==> src/rtl/mc_ctrl_pkg.sv <==
// Shared encodings for the multi-cycle MIPS control sequencer: FSM states, opcode/funct
// values, ALU operation codes and the datapath mux select values.
package mc_ctrl_pkg;

  typedef enum logic [3:0] {
    ST_FETCH    = 4'd0,
    ST_DECODE   = 4'd1,
    ST_EXEC_R   = 4'd2,
    ST_EXEC_I   = 4'd3,
    ST_MEM_ADDR = 4'd4,
    ST_MEM_RD   = 4'd5,
    ST_MEM_WR   = 4'd6,
    ST_WB_MEM   = 4'd7,
    ST_WB_ALU   = 4'd8,
    ST_BRANCH   = 4'd9,
    ST_JUMP     = 4'd10
  } state_e;

  // Primary opcodes, IR[31:26]
  localparam logic [5:0] OP_RTYPE = 6'h00;
  localparam logic [5:0] OP_J     = 6'h02;
  localparam logic [5:0] OP_JAL   = 6'h03;
  localparam logic [5:0] OP_BEQ   = 6'h04;
  localparam logic [5:0] OP_BNE   = 6'h05;
  localparam logic [5:0] OP_ADDI  = 6'h08;
  localparam logic [5:0] OP_ORI   = 6'h0D;
  localparam logic [5:0] OP_LW    = 6'h23;
  localparam logic [5:0] OP_SW    = 6'h2B;

  // R-type function codes, IR[5:0]
  localparam logic [5:0] FN_JR  = 6'h08;
  localparam logic [5:0] FN_ADD = 6'h20;
  localparam logic [5:0] FN_SUB = 6'h22;
  localparam logic [5:0] FN_AND = 6'h24;
  localparam logic [5:0] FN_OR  = 6'h25;
  localparam logic [5:0] FN_SLT = 6'h2A;

  typedef enum logic [2:0] {
    ALU_ADD = 3'b000,
    ALU_SUB = 3'b001,
    ALU_AND = 3'b010,
    ALU_OR  = 3'b011,
    ALU_SLT = 3'b100
  } alu_op_e;

  // Register-destination mux
  localparam logic [1:0] RDST_RT = 2'b00;
  localparam logic [1:0] RDST_RD = 2'b01;
  localparam logic [1:0] RDST_RA = 2'b10;

  // Write-back mux
  localparam logic [1:0] WBSEL_ALU = 2'b00;
  localparam logic [1:0] WBSEL_MEM = 2'b01;
  localparam logic [1:0] WBSEL_PC4 = 2'b10;

  // PC-source mux
  localparam logic [1:0] PCSRC_PC4  = 2'b00;
  localparam logic [1:0] PCSRC_BR   = 2'b01;
  localparam logic [1:0] PCSRC_JUMP = 2'b10;
  localparam logic [1:0] PCSRC_RS   = 2'b11;

  function automatic logic is_r_alu(input logic [5:0] fn);
    return (fn == FN_ADD) || (fn == FN_SUB) || (fn == FN_AND) ||
           (fn == FN_OR)  || (fn == FN_SLT);
  endfunction

endpackage

==> src/rtl/mc_alu_decode.sv <==
// Combinational ALU operation decode from the current state and the latched instruction
// fields. States that do not use the ALU get ALU_ADD (encoding 000).
module mc_alu_decode
  import mc_ctrl_pkg::*;
(
  input  state_e     state,
  input  logic [5:0] opcode,
  input  logic [5:0] funct,
  output alu_op_e    alu_op
);

  always_comb begin
    alu_op = ALU_ADD;
    case (state)
      ST_EXEC_R: begin
        case (funct)
          FN_SUB:  alu_op = ALU_SUB;
          FN_AND:  alu_op = ALU_AND;
          FN_OR:   alu_op = ALU_OR;
          FN_SLT:  alu_op = ALU_SLT;
          default: alu_op = ALU_ADD;
        endcase
      end
      ST_EXEC_I:   alu_op = (opcode == OP_ORI) ? ALU_OR : ALU_ADD;
      ST_MEM_ADDR: alu_op = ALU_ADD;
      // Branches compare by subtracting and letting the datapath report zero.
      ST_BRANCH:   alu_op = ALU_SUB;
      default:     alu_op = ALU_ADD;
    endcase
  end

endmodule

==> src/rtl/mc_control_sequencer.sv <==
// Multi-cycle MIPS control FSM: drives datapath mux selects and register/memory enables
// each cycle, stalling FETCH and memory states on mem_ready.
module mc_control_sequencer
  import mc_ctrl_pkg::*;
#(
  parameter logic [3:0] RESET_STATE = 4'd0,
  parameter int         OP_W        = 6
) (
  input  logic            clk,
  input  logic            reset,
  input  logic [OP_W-1:0] opcode,
  input  logic [OP_W-1:0] funct,
  input  logic            zero,
  input  logic            mem_ready,
  output logic            pc_write,
  output logic            ir_write,
  output logic            reg_write,
  output logic            mem_read,
  output logic            mem_write,
  output logic [1:0]      reg_dst_sel,
  output logic            alu_src_b_sel,
  output logic [1:0]      wb_sel,
  output logic [1:0]      pc_src_sel,
  output logic [2:0]      alu_op,
  output logic            retire,
  output logic            illegal,
  output logic [3:0]      state
);

  state_e          cur_state;
  logic [OP_W-1:0] op_q;
  logic [OP_W-1:0] fn_q;
  state_e          dec_target;
  logic            dec_legal;
  alu_op_e         alu_dec;

  // Dispatch uses the live IR fields, which are valid during DECODE.
  always_comb begin
    dec_target = ST_FETCH;
    dec_legal  = 1'b1;
    case (opcode)
      OP_RTYPE: begin
        if (is_r_alu(funct))     dec_target = ST_EXEC_R;
        else if (funct == FN_JR) dec_target = ST_JUMP;
        else                     dec_legal  = 1'b0;
      end
      OP_ADDI, OP_ORI: dec_target = ST_EXEC_I;
      OP_LW, OP_SW:    dec_target = ST_MEM_ADDR;
      OP_BEQ, OP_BNE:  dec_target = ST_BRANCH;
      OP_J, OP_JAL:    dec_target = ST_JUMP;
      default:         dec_legal  = 1'b0;
    endcase
  end

  // NOTE: asynchronous reset sits in the sensitivity list; every register is cleared by it.
  always_ff @(posedge clk or posedge reset) begin
    if (reset) begin
      cur_state <= state_e'(RESET_STATE);
      op_q      <= '0;
      fn_q      <= '0;
    end else begin
      // NOTE: sequential state uses non-blocking assignments so all registers update together.
      case (cur_state)
        ST_FETCH: if (mem_ready) cur_state <= ST_DECODE;
        ST_DECODE: begin
          op_q      <= opcode;
          fn_q      <= funct;
          cur_state <= dec_target;
        end
        ST_EXEC_R, ST_EXEC_I: cur_state <= ST_WB_ALU;
        ST_MEM_ADDR: cur_state <= (op_q == OP_SW) ? ST_MEM_WR : ST_MEM_RD;
        ST_MEM_RD:   if (mem_ready) cur_state <= ST_WB_MEM;
        ST_MEM_WR:   if (mem_ready) cur_state <= ST_FETCH;
        // Single-cycle tail states and undefined encodings all return to FETCH.
        default:     cur_state <= ST_FETCH;
      endcase
    end
  end

  mc_alu_decode u_alu_decode (
    .state  (cur_state),
    .opcode (op_q),
    .funct  (fn_q),
    .alu_op (alu_dec)
  );

  always_comb begin
    // NOTE: every output gets a default first so no path through the case infers a latch.
    pc_write      = 1'b0;
    ir_write      = 1'b0;
    reg_write     = 1'b0;
    mem_read      = 1'b0;
    mem_write     = 1'b0;
    reg_dst_sel   = RDST_RT;
    alu_src_b_sel = 1'b0;
    wb_sel        = WBSEL_ALU;
    pc_src_sel    = PCSRC_PC4;
    alu_op        = ALU_ADD;
    retire        = 1'b0;
    illegal       = 1'b0;
    if (!reset) begin
      alu_op = alu_dec;
      case (cur_state)
        ST_FETCH: begin
          mem_read = 1'b1;
          if (mem_ready) begin
            ir_write   = 1'b1;
            pc_write   = 1'b1;
            pc_src_sel = PCSRC_PC4;
          end
        end
        ST_DECODE: begin
          if (!dec_legal) begin
            illegal = 1'b1;
            retire  = 1'b1;
          end
        end
        ST_EXEC_R:   alu_src_b_sel = 1'b0;
        ST_EXEC_I:   alu_src_b_sel = 1'b1;
        ST_MEM_ADDR: alu_src_b_sel = 1'b1;
        ST_MEM_RD:   mem_read      = 1'b1;
        ST_MEM_WR: begin
          mem_write = 1'b1;
          retire    = mem_ready;
        end
        ST_WB_MEM: begin
          reg_write   = 1'b1;
          wb_sel      = WBSEL_MEM;
          reg_dst_sel = RDST_RT;
          retire      = 1'b1;
        end
        ST_WB_ALU: begin
          reg_write   = 1'b1;
          wb_sel      = WBSEL_ALU;
          reg_dst_sel = (op_q == OP_RTYPE) ? RDST_RD : RDST_RT;
          retire      = 1'b1;
        end
        ST_BRANCH: begin
          alu_src_b_sel = 1'b0;
          pc_src_sel    = PCSRC_BR;
          pc_write      = (op_q == OP_BEQ) ? zero : ~zero;
          retire        = 1'b1;
        end
        ST_JUMP: begin
          pc_write = 1'b1;
          retire   = 1'b1;
          if (op_q == OP_RTYPE) begin
            pc_src_sel = PCSRC_RS;
          end else if (op_q == OP_JAL) begin
            pc_src_sel  = PCSRC_JUMP;
            reg_write   = 1'b1;
            reg_dst_sel = RDST_RA;
            wb_sel      = WBSEL_PC4;
          end else begin
            pc_src_sel = PCSRC_JUMP;
          end
        end
        default: alu_op = ALU_ADD;
      endcase
    end
  end

  assign state = cur_state;

endmodule
==> config.mk <==
export PLATFORM = asap7
export DESIGN_NAME = mc_control_sequencer
export DESIGN_NICKNAME = d
export VERILOG_FILES = /design/src/rtl/mc_ctrl_pkg.sv /design/src/rtl/mc_alu_decode.sv /design/src/rtl/mc_control_sequencer.sv
export SDC_FILE = /design/constraint.sdc
export NUM_CORES = 1
export LEC_CHECK = 0
export ABC_CLOCK_PERIOD_IN_PS = 590
export BUFFER_PORTS_ARGS = -buffer_cell BUFx2_ASAP7_75t_R
export CAP_MARGIN = 20
export CORE_MARGIN = 1.2
export CORE_UTILIZATION = 59
export CORNER = BC
export DETAILED_ROUTE_END_ITERATION = 7
export PLACE_DENSITY = 0.87
export REMOVE_ABC_BUFFERS = 1
export SYNTH_ARGS = -nofsm -noshare
export SYNTH_HDL_FRONTEND = slang
export SYNTH_SLANG_ARGS = --single-unit
export TNS_END_PERCENT = 1
==> constraint.sdc <==
# times in ps, capacitances in fF
create_clock -name clk -period 590 [get_ports clk]
set_input_delay 118 -clock clk [delete_from_list [all_inputs] [get_ports clk]]
set_output_delay 118 -clock clk [all_outputs]
set_load 10 [all_outputs]
# After elaboration in Yosys (flattened, before gate mapping)
# Index checks and enable logic that the tools add are counted.
[totals]
regBits = 16
in_bits = 16
output_inout_bits = 21
word_cells = 105
[classes]
n_eq_ne = 35
mux = 47
bitwise = 1
n_reduce_logical = 19
[ops]
columns = ["operator", "n"]
rows = [
  ["$eq A6 B6 Y1 const B", 12],
  ["$eq A6 B4 Y1 const B", 4],
  ["$pmux W4 S6", 1],
  ["$mux W1", 22],
  ["$mux W4", 5],
  ["$pmux W4 S5", 1],
  ["$eq A6 B2 Y1 const B", 3],
  ["$eq A6 B3 Y1 const B", 3],
  ["$eq A4 B3 Y1 const B", 4],
  ["$reduce_or A2 Y1", 8],
  ["$mux W2", 7],
  ["$eq A4 B4 Y1 const B", 3],
  ["$logic_not A6 Y1", 2],
  ["$pmux W2 S2", 3],
  ["$pmux W3 S4", 1],
  ["$reduce_or A11 Y1", 1],
  ["$pmux W3 S3", 1],
  ["$eq A4 B2 Y1 const B", 2],
  ["$reduce_or A8 Y1", 1],
  ["$mux W3", 2],
  ["$ne A2 B2 Y1 const B", 3],
  ["$pmux W1 S3", 2],
  ["$eq A4 B1 Y1 const B", 1],
  ["$logic_not A4 Y1", 1],
  ["5 further kinds", 9],
]

# Logic depth before layout (Yosys ltp)
# Gate-level depths: netlist of the first run.
[logic_depth]
ltp_word = 10
ltp_mapped = 7
mapped_depth_nobuf = 5

# Cells and area by module
# From an unflattened synthesis of the first run, not the netlist that was laid out.
[hier_totals]
hier_cells = 188
area_unflattened_um2 = 21.841
[modules_own_cells]
columns = ["module", "n_inst", "cells_each", "area_per_inst_um2", "seq_area_each_um2"]
rows = [
  ["mc_control_sequencer", 1, 164, 19.916, 6.065],
  ["mc_alu_decode", 1, 24, 1.925, 0.000],
]

# Least setup slack after synthesis of the first run
# Ideal clock, no wire load.
[synth_path]
path_type = "input-to-output"
from = "in reset"
to = "out reg_write"
t_arrival_ps = 272.4
t_required_ps = 472.0
setup_slack_ps = 199.6
path_stages = 4
n_path_buf = 0
cell_sequence = "INVx1 > AND5x2 > AND4x1 > AO21x1"
[synth_between]
elab_chain_len = 1
[synth_lines]
columns = ["item", "line", "rtl"]
rows = [
  ["start: declaration", "mc_control_sequencer.sv:10", "input logic reset,"],
  ["$mux W1", "mc_control_sequencer.sv:101", "if (!reset) begin"],
  ["end: declaration", "mc_control_sequencer.sv:17", "output logic reg_write,"],
]
# Every way passes these cells.

# Final worst setup path of the first run
# Same ends and word-level chain as after synthesis.

==> impl_metrics.py, run 1 <==
metrics = {
    "outcome": {
        "status": "completed",
    },
    "floorplanning": {
        "die_h_microns": 8.20,
        "start_util_pct": 64.1,
        "die_area_sq_um": 67.2,
        "io_pins": 37,
        "die_x_microns": 8.20,
        "fp-row-count": 20,
        "core_area_sq_um": 30.9,
    },
    "setup_path": {
        "max_stage_delay_ps": 62,
        "reg2reg_from": "state[1]",
        "crit_top_cell": "BUFx2",
        "crit_path_end_kind": "primary output",
        "cp_slowest_cell": "INVx1",
        "reg2reg_to": "state[1]",
        "worstPathRequired_ps": 472,
        "start_kind": "input pin",
        "crit_path_start": "reset",
        "crit_chain": "BUFx2, INVx1, AND5x2, AND4x1, AO21x1, BUFx2",
        "critPathKind": "in2out",
        "arrival_ps": 306,
        "r2r_setup_slack_ps": 356,
        "cp_max_fo": 27,
        "r2r_cells": 5,
    },
    "yosys": {
        "synth_area_sq_um": 19.8,
        "yosys_warnings": 1,
        "ys_types": 37,
        "yosysSeqAreaShare_pct": 30.6,
        "yosysTopAreaCell": "DFFASRHQNx1",
        "synth-seq-cells": 16,
        "syn_inst": 160,
        "synth_top_cell_area_share_pct": 30.6,
        "synth_area_per_cell_sq_um": 0.124,
        "synthTopCellsByArea": "DFFASRHQNx1 31%, OA21x2 8.8%, AND4x1 5.7%",
    },
    "min_path": {
        "min_path_cells": 2,
        "hp-start": "fn_q[4]",
        "min_path_type": "reg2reg",
        "min_to": "fn_q[4]",
    },
    "global_routing": {
        "grt_pass1_wl_microns": 687,
        "grt_max_degree": 28,
        "grt-ovfl-total": 0,
        "grt_pass1_vias": 1570,
        "track_usage_pct": 7.59,
    },
    "detailed_routing": {
        "drc": 0,
        "routed_via_density": 6.66,
        "wl_per_cell_microns": 1.67,
        "first_iter_violations": 27,
        "wl_microns": 410,
        "drt_pass1_iterations": 3,
        "vias": 1632,
        "postRouteAntennaNets": 0,
    },
    "finish": {
        "nets": 222,
        "fin_cells": 245,
        "antenna_cells": 0,
        "layout-drive-gt1-share_pct": 44.9,
        "area_growth_syn_to_layout_pct": 19.9,
        "fin_area_sq_um": 23.8,
    },
    "clocking": {
        "postCtsSetupBuffers": 0,
        "root_buffer": "BUFx2",
        "cts_resized": 0,
        "cts_made_buffers": 3,
        "cts_tree": "built",
        "clock_latency_ps": 32,
        "clk_pin_slew_ps": 20,
        "cts_hold_buf": 0,
        "htreeDepth": 1,
        "clock_sinks": 16,
        "cts_buffer_depth": 2,
    },
    "sta": {
        "final.min_clock_period_ps": 424,
        "finalHoldViolCount": 0,
        "finClkSkew_ps": 2.57,
        "relSlewSlack_pct": 53.7,
        "tns_ps": 0,
        "fmax_ghz": 2.36,
        "period_share_pct": 71.8,
        "rsz0062_at_grt": "false",
        "worst_pin_slew_ps": 148,
        "setup_viol_count_final": 0,
        "finalWorstSetupSlack_ps": 166,
        "drv_slew": 0,
    },
    "placement": {
        "placed_cells": 241,
        "dp_worst_setup_slack_ps": 168,
        "place_hpwl_microns": 332,
        "dpl_cell_area_sq_um": 23.4,
        "gp_congestion": 0.477,
        "numPortBuffers": 36,
    },
    "pwr": {
        "leakagePower_uw": 0.0131,
        "finalPower_uw": 348,
        "peakVddDrop_mv": 7.30,
        "p_per_area_mw_per_mm2": 14600,
    },
    "flow_run": {
        "max_cap_violations": 0,
    },
}
[cell type report]
cell class | count | area, sq um
Multi-Input combinational cell | 108 | 11.6
Fill cell | 188 | 7.16
Sequential cell | 16 | 6.07
Timing Repair Buffer | 36 | 2.62
Tap cell | 40 | 1.17
Inverter | 25 | 1.15
Tie cell | 16 | 0.700
Clock buffer | 4 | 0.394
[per-stage QoR]
step | hold slack [ps] | utilization, %
2_1_floorplan | 46.2 | -
3_3_place_gp | 50.3 | 75.6
3_5_place_dp | 50.2 | 75.6
4_1_cts | 50.6 | 76.8
5_1_grt | 52.3 | 76.8
6_report | 50.4 | 76.8
[Yosys cell counts (all sizes together)]
cell	instances
AND4	13
AO21	7
NAND2	9
OA33	1
AND3	8
TIEHI	1
AND2	7
AND5	4
AOI22	1
AO22	3
AOI21	1
OAI22	1
NOR2	3
OR5	3
AO32	1
OR3	4
OA21	17
INV	25
XNOR2	5
BUF	10
AOI221	1
AOI211	2
OAI21	2
OR4	4
OR2	10
DFFASRHQN	16
OA22	1
[power by group]
group | internal (uW) | switching, uW
registers | 72.1 | 33.0
clock network | 14.5 | 12.9
logic | 92.7 | 123
[worst max-delay path by stage]
stage / end / slack [ps] / cells after the start
final: reg_write / 166 / 6
after detailed placement: reg_write / 168 / 6
after global routing: retire / 158 / 6
after floorplan: reg_write / 119 / 4
after global placement: reg_write / 172 / 6
after CTS: reg_write / 167 / 6
[placed cells by master (no fill, tap or decap)]
| master | count |
|---|---|
| AND2x2 | 6 |
| AND2x4 | 1 |
| AND3x1 | 8 |
| AND4x1 | 11 |
| AND4x2 | 2 |
| AND5x1 | 3 |
| AND5x2 | 1 |
| AO21x1 | 6 |
| AO21x2 | 1 |
| AO22x1 | 2 |
| AO22x2 | 1 |
| AO32x1 | 1 |
| AOI211x1 | 2 |
| AOI21x1 | 1 |
| AOI221x1 | 1 |
| AOI22x1 | 1 |
| BUFx2 | 39 |
| BUFx8 | 1 |
| DFFASRHQNx1 | 16 |
| INVx1 | 21 |
| INVx2 | 4 |
| NAND2x1 | 8 |
| NAND2x2 | 1 |
| NOR2x1 | 3 |
| OA21x2 | 17 |
| OA22x2 | 1 |
| OA33x2 | 1 |
| OAI21x1 | 2 |
| OAI22x1 | 1 |
| OR2x2 | 10 |
| OR3x1 | 3 |
| OR3x2 | 1 |
| OR4x1 | 4 |
| OR5x1 | 3 |
| TIEHIx1 | 16 |
| XNOR2x2 | 5 |
[logic make-up after synthesis]
family | after synthesis | synth area share (%)
xor+xnor | 5 | 4.05
flops | 16 | 30.6
other cells | 1 | 0.221
simple gates | 65 | 32.7
buf+inv | 35 | 10.4
compound gates | 38 | 22.1
[state kept, by name (all words and copies together), names as in the netlist]
| register | count |
|---|---|
| fn_q | 6 |
| state | 4 |
| op_q | 6 |
[layer usage]
layer  up-vias  wire length [microns]  global-route usage, %
M6           0                      0                      0
M7           -                      0                      0
M1         637                      -                      -
M2         857                    144                   17.2
M4          14                     54                   2.25
M5           0                     15                   2.27
M3         124                    195                   15.3
[worst max-delay path, delay by kind of cell]
family / cells / cell delay (ps)
buf+inv: 3 / 102
compound gates: 1 / 14
simple gates: 2 / 65
(Power assumes the default switching activity.)
==> inputs of run 2 (changes only) <==
Settings changed: ABC_CLOCK_PERIOD_IN_PS 590 to 397, CORE_UTILIZATION 59 to 54, PLACE_DENSITY 0.87 to 0.81.
Clock period 590 ps to 397 ps, I/O delays scaled along.
==> run 2 against run 1 <==
Against the previous run: critical path depth unchanged; clock skew decreased by 0.14 ps; register-to-register slack got worse by 190 ps; worst hold slack improved by 0.66 ps; wire length increased by 0.98%; cell area increased by 1.4%; combinational power increased by 58%; largest cell class unchanged; sequential power increased by 35%; utilization decreased by 6.0 points.
==> impl_metrics.py, run 2 (synthesis gave the netlist of run 1 again) <==
metrics = {
    "setup_path": {
        "cp_max_fo": 17,
        "crit_path_end_kind": "primary output",
        "crit_chain": "INVx2, OR3x2, INVx1, AND4x1, AO22x1, BUFx2",
        "r2r_setup_slack_ps": 165,
        "crit_path_start": "state[1]",
        "reg2reg_to": "state[1]",
        "reg2reg_from": "state[1]",
        "r2r_cells": 5,
        "crit_family": "buffers and inverters",
        "worstPathRequired_ps": 318,
        "start_kind": "flip-flop",
        "max_stage_delay_ps": 71,
        "arrival_ps": 299,
        "cp_slowest_cell": "DFFASRHQNx1",
        "critPathBufInv": 3,
        "critPathKind": "reg2out",
    },
    "sta": {
        "rsz0062_at_grt": "false",
        "relSlewSlack_pct": 75.3,
        "final.min_clock_period_ps": 378,
        "tns_ps": 0,
        "drv_slew": 0,
        "finalHoldViolCount": 0,
        "setup_viol_count_final": 0,
        "fmax_ghz": 2.64,
        "finClkSkew_ps": 2.43,
        "worst_pin_slew_ps": 79.1,
        "period_share_pct": 95.3,
        "finalWorstSetupSlack_ps": 18.8,
    },
    "detailed_routing": {
        "vias": 1631,
        "routed_via_density": 6.52,
        "wl_microns": 414,
        "postRouteAntennaNets": 0,
        "drt_pass1_iterations": 2,
        "wl_per_cell_microns": 1.66,
        "first_iter_violations": 14,
        "drc": 0,
    },
    "placement": {
        "numPortBuffers": 36,
        "gp_congestion": 0.502,
        "place_hpwl_microns": 341,
        "dp_worst_setup_slack_ps": 61.1,
    },
    "clocking": {
        "cts_made_buffers": 3,
        "postCtsSetupBuffers": 0,
        "cts_resized": 0,
        "root_buffer": "BUFx2",
        "clock_sinks": 16,
        "clock_latency_ps": 32,
        "clk_pin_slew_ps": 21,
        "cts_hold_buf": 0,
        "cts_tree": "built",
        "cts_buffer_depth": 2,
        "htreeDepth": 1,
    },
    "finish": {
        "area_growth_syn_to_layout_pct": 21.5,
        "fillers": 200,
        "final_common_cell": "BUFx2",
        "layout_common_cells": "39 x BUFx2, 21 x INVx1, 17 x OA21x2",
        "layout-drive-gt1-share_pct": 45.7,
        "antenna_cells": 0,
        "nets": 225,
    },
    "global_routing": {
        "grt_max_degree": 27,
        "grt_pass1_wl_microns": 661,
        "grt_pass1_vias": 1466,
        "track_usage_pct": 7.19,
        "grt-ovfl-total": 0,
    },
    "floorplanning": {
        "start_util_pct": 58.3,
        "die_h_microns": 8.46,
        "io_pins": 37,
        "fp-row-count": 21,
        "die_x_microns": 8.46,
        "die_area_sq_um": 71.5,
        "core_area_sq_um": 34.0,
    },
    "min_path": {
        "min_path_cells": 2,
        "min_to": "fn_q[5]",
        "hp-start": "fn_q[5]",
        "min_path_type": "reg2reg",
    },
    "flow_run": {
        "max_cap_violations": 0,
    },
    "pwr": {
        "p_per_area_mw_per_mm2": 21700,
        "peakVddDrop_mv": 4.86,
        "leakagePower_uw": 0.0133,
    },
    "outcome": {
        "status": "completed",
    },
}
[run 2: cell count changes in the layout (fill, tap and decap cells not counted), sizes merged]
cell and change:
BUF +3
[run 2: how the worst max path moves through the flow]
| stage | end | cells past startpoint |
|---|---|---|
| after floorplan | reg_write | 4 |
| after global placement | retire | 6 |
| after detailed placement | retire | 6 |
| after CTS | retire | 6 |
| after global routing | retire | 6 |
| final | retire | 6 |
[run 2: where the power goes]
part           total, uW  leakage, uW  switching [uW]  internal (uW)
clock network       40.6     0.000283            19.1           21.5
logic                339       0.0112             198            141
registers            142      0.00190            35.4            107
total                522       0.0133             252            269
[run 2: final cells by class]
class,instances,area [sq um],share of cell area [%]
clock buffer,4,0.394,1.64
timing repair buffer,39,2.89,12.0
tap,42,1.22,5.09
multi-input combinational,108,11.6,48.4
tie,16,0.700,2.91
inverter,25,1.15,4.78
sequential,16,6.07,25.2
[run 2: routing by layer]
| metal | vias up | global-route usage [%] | wire length, microns |
|---|---|---|---|
| M2 | 850 | 16.1 | 148 |
| M5 | 0 | 2.61 | 16 |
| M4 | 15 | 2.44 | 56 |
| M6 | 0 | 0 | 0 |
| M1 | 643 | - | - |
| M7 | - | 0 | 0 |
| M3 | 123 | 14.1 | 193 |
[run 2: stage by stage]
step           hold WS [ps]  cell area, sq um  total power (uW)  utilization (%)  instances
2_1_floorplan          46.2              19.6               427                -        165
3_3_place_gp           50.8              23.7               477             69.7        246
3_5_place_dp           50.8              23.7               482             69.7        246
4_1_cts                50.9              24.1               521             70.8        250
5_1_grt                53.0              24.1               538             70.8        250
6_report               51.1              24.1               522             70.8        250
[run 2: worst register-to-register path: stages (launching register included)]
cell and delay [ps]:
DFFASRHQNx1 71, INVx2 27, OR3x2 48, INVx1 43, AOI211x1 18, AOI211x1 13
==> inputs of run 3 (changes only) <==
Settings changed: ABC_CLOCK_PERIOD_IN_PS 397 to 318, CORE_UTILIZATION 54 to 49, PLACE_DENSITY 0.81 to 0.78.
Clock period 397 ps to 318 ps, I/O delays scaled along.
==> run 3 against run 2 <==
Against the previous run: first-iteration DRC count grew to 3.5 times the previous value; clock power is 26% higher; register-to-register slack worse by 43 ps; wire length is 4.1% higher; non-clock buffer count is 7 higher; power is 29% higher; critical endpoint unchanged; largest cell class unchanged.
==> impl_metrics.py, run 3 (synthesis gave the netlist of run 1 again) <==
metrics = {
    "outcome": {
        "status": "completed",
    },
    "setup_path": {
        "crit_chain": "BUFx3, OR3x2, INVx1, AND4x1, AO22x1, BUFx2",
        "critPathKind": "reg2out",
        "cp_max_fo": 9,
        "worstPathRequired_ps": 254,
        "max_stage_delay_ps": 65,
        "start_kind": "flip-flop",
        "arrival_ps": 231,
        "cp_slowest_cell": "DFFASRHQNx1",
        "crit_path_end_kind": "primary output",
    },
    "placement": {
        "place_hpwl_microns": 358,
        "numPortBuffers": 36,
        "dpl_cell_area_sq_um": 24.2,
        "placed_cells": 253,
        "gp_congestion": 0.507,
    },
    "detailed_routing": {
        "routed_via_density": 6.30,
        "drc": 0,
        "drt_pass1_iterations": 3,
        "postRouteAntennaNets": 0,
        "wl_m4_microns": 43,
        "wl_m3_microns": 209,
        "first_iter_violations": 49,
        "vias": 1632,
        "wl_m2_microns": 166,
        "wl_per_cell_microns": 1.66,
        "wl_microns": 431,
    },
    "sta": {
        "worst_pin_slew_ps": 55.5,
        "hold_ws_ps": 41.4,
        "final.min_clock_period_ps": 295,
        "drv_slew": 0,
        "period_share_pct": 92.6,
        "rsz0062_at_grt": "false",
        "finalHoldViolCount": 0,
        "setup_viol_count_final": 0,
        "relSlewSlack_pct": 82.7,
        "finClkSkew_ps": 2.35,
        "fmax_ghz": 3.40,
    },
    "clocking": {
        "clk_pin_slew_ps": 21,
        "cts_resized": 0,
        "cts_tree": "built",
        "cts_hold_buf": 0,
        "cts_buffer_depth": 2,
        "root_buffer": "BUFx2",
        "cts_made_buffers": 3,
        "clock_latency_ps": 32,
        "htreeDepth": 1,
        "clock_sinks": 16,
    },
    "global_routing": {
        "grt_max_degree": 17,
        "grt_pass1_wl_microns": 715,
        "grt_pass1_vias": 1540,
        "grt-ovfl-total": 0,
        "track_usage_pct": 7.02,
    },
    "finish": {
        "layout-drive-gt1-share_pct": 47.4,
        "layout_common_cells": "39 x BUFx2, 21 x INVx1, 17 x OA21x2",
        "final_common_cell": "BUFx2",
        "fin_cells": 259,
        "nets": 232,
        "fin_area_sq_um": 24.8,
        "area_growth_syn_to_layout_pct": 25.2,
        "antenna_cells": 0,
    },
    "pwr": {
        "p_per_area_mw_per_mm2": 27200,
        "leakagePower_uw": 0.0142,
        "peakVddDrop_mv": 5.27,
    },
    "floorplanning": {
        "die_x_microns": 8.76,
        "core_area_sq_um": 37.2,
        "start_util_pct": 53.3,
        "fp-row-count": 22,
        "io_pins": 37,
        "die_h_microns": 8.76,
        "die_area_sq_um": 76.7,
    },
    "flow_run": {
        "max_cap_violations": 0,
    },
    "min_path": {
        "min_path_type": "in2async",
    },
}
## run 3: power by group
part | internal, uW | leakage, uW | switching (uW)
sequential | 133 | 0.00190 | 37.7
clock | 26.9 | 0.000283 | 24.4
combinational | 194 | 0.0120 | 257
total | 355 | 0.0142 | 319
## run 3: stage by stage
step           power, uW  worst slack, ps  TNS [ps]  utilization (%)
3_3_place_gp         613             46.7         0             65.0
2_1_floorplan        533            -43.8     -44.6                -
6_report             674             23.5         0             66.7
4_1_cts              668             6.57         0             66.0
5_1_grt              699             17.2         0             66.7
3_5_place_dp         618             44.9         0             65.0
## run 3: layout make-up
class / count / area (sq um)
clock buffer: 4 / 0.394
fill: 207 / 12.4
inverter: 25 / 1.15
multi-input combinational: 108 / 11.6
sequential: 16 / 6.07
tap: 44 / 1.28
tie: 16 / 0.700
timing repair buffer: 46 / 3.56
## run 3: worst max-delay path: cells and delay by family (launching register included)
| family | cells | cell delay [ps] |
|---|---|---|
| buffers and inverters | 3 | 63 |
| AO/OA/AOI/OAI | 1 | 18 |
| flip-flops | 1 | 65 |
| AND/OR/NAND/NOR | 2 | 50 |
## run 3: timing repair
item                       in CTS  in global routing
setup buffers                   0                  2
setup endpoints to repair       0                  1
hold endpoints to repair        0                  0
## run 3: final timing paths
check,from,to,slack (ps),depth (start not counted)
worst max-delay path,state[0],retire,23,6
worst min-delay path,reset,state[0],41,2
worst max register to register,state[0],state[0],122,5
worst min register to register,fn_q[5],fn_q[5],50,2
max in group asynchronous,reset,op_q[3],231,3
min in group clk,funct[4],fn_q[4],46,2
## run 3: routing by layer
| layer | up-vias | track usage [%] |
|---|---|---|
| M7 | - | 0 |
| M6 | 0 | 0 |
| M5 | 2 | 1.88 |
| M4 | 15 | 2.08 |
| M3 | 112 | 14.0 |
| M2 | 846 | 16.1 |
| M1 | 657 | - |
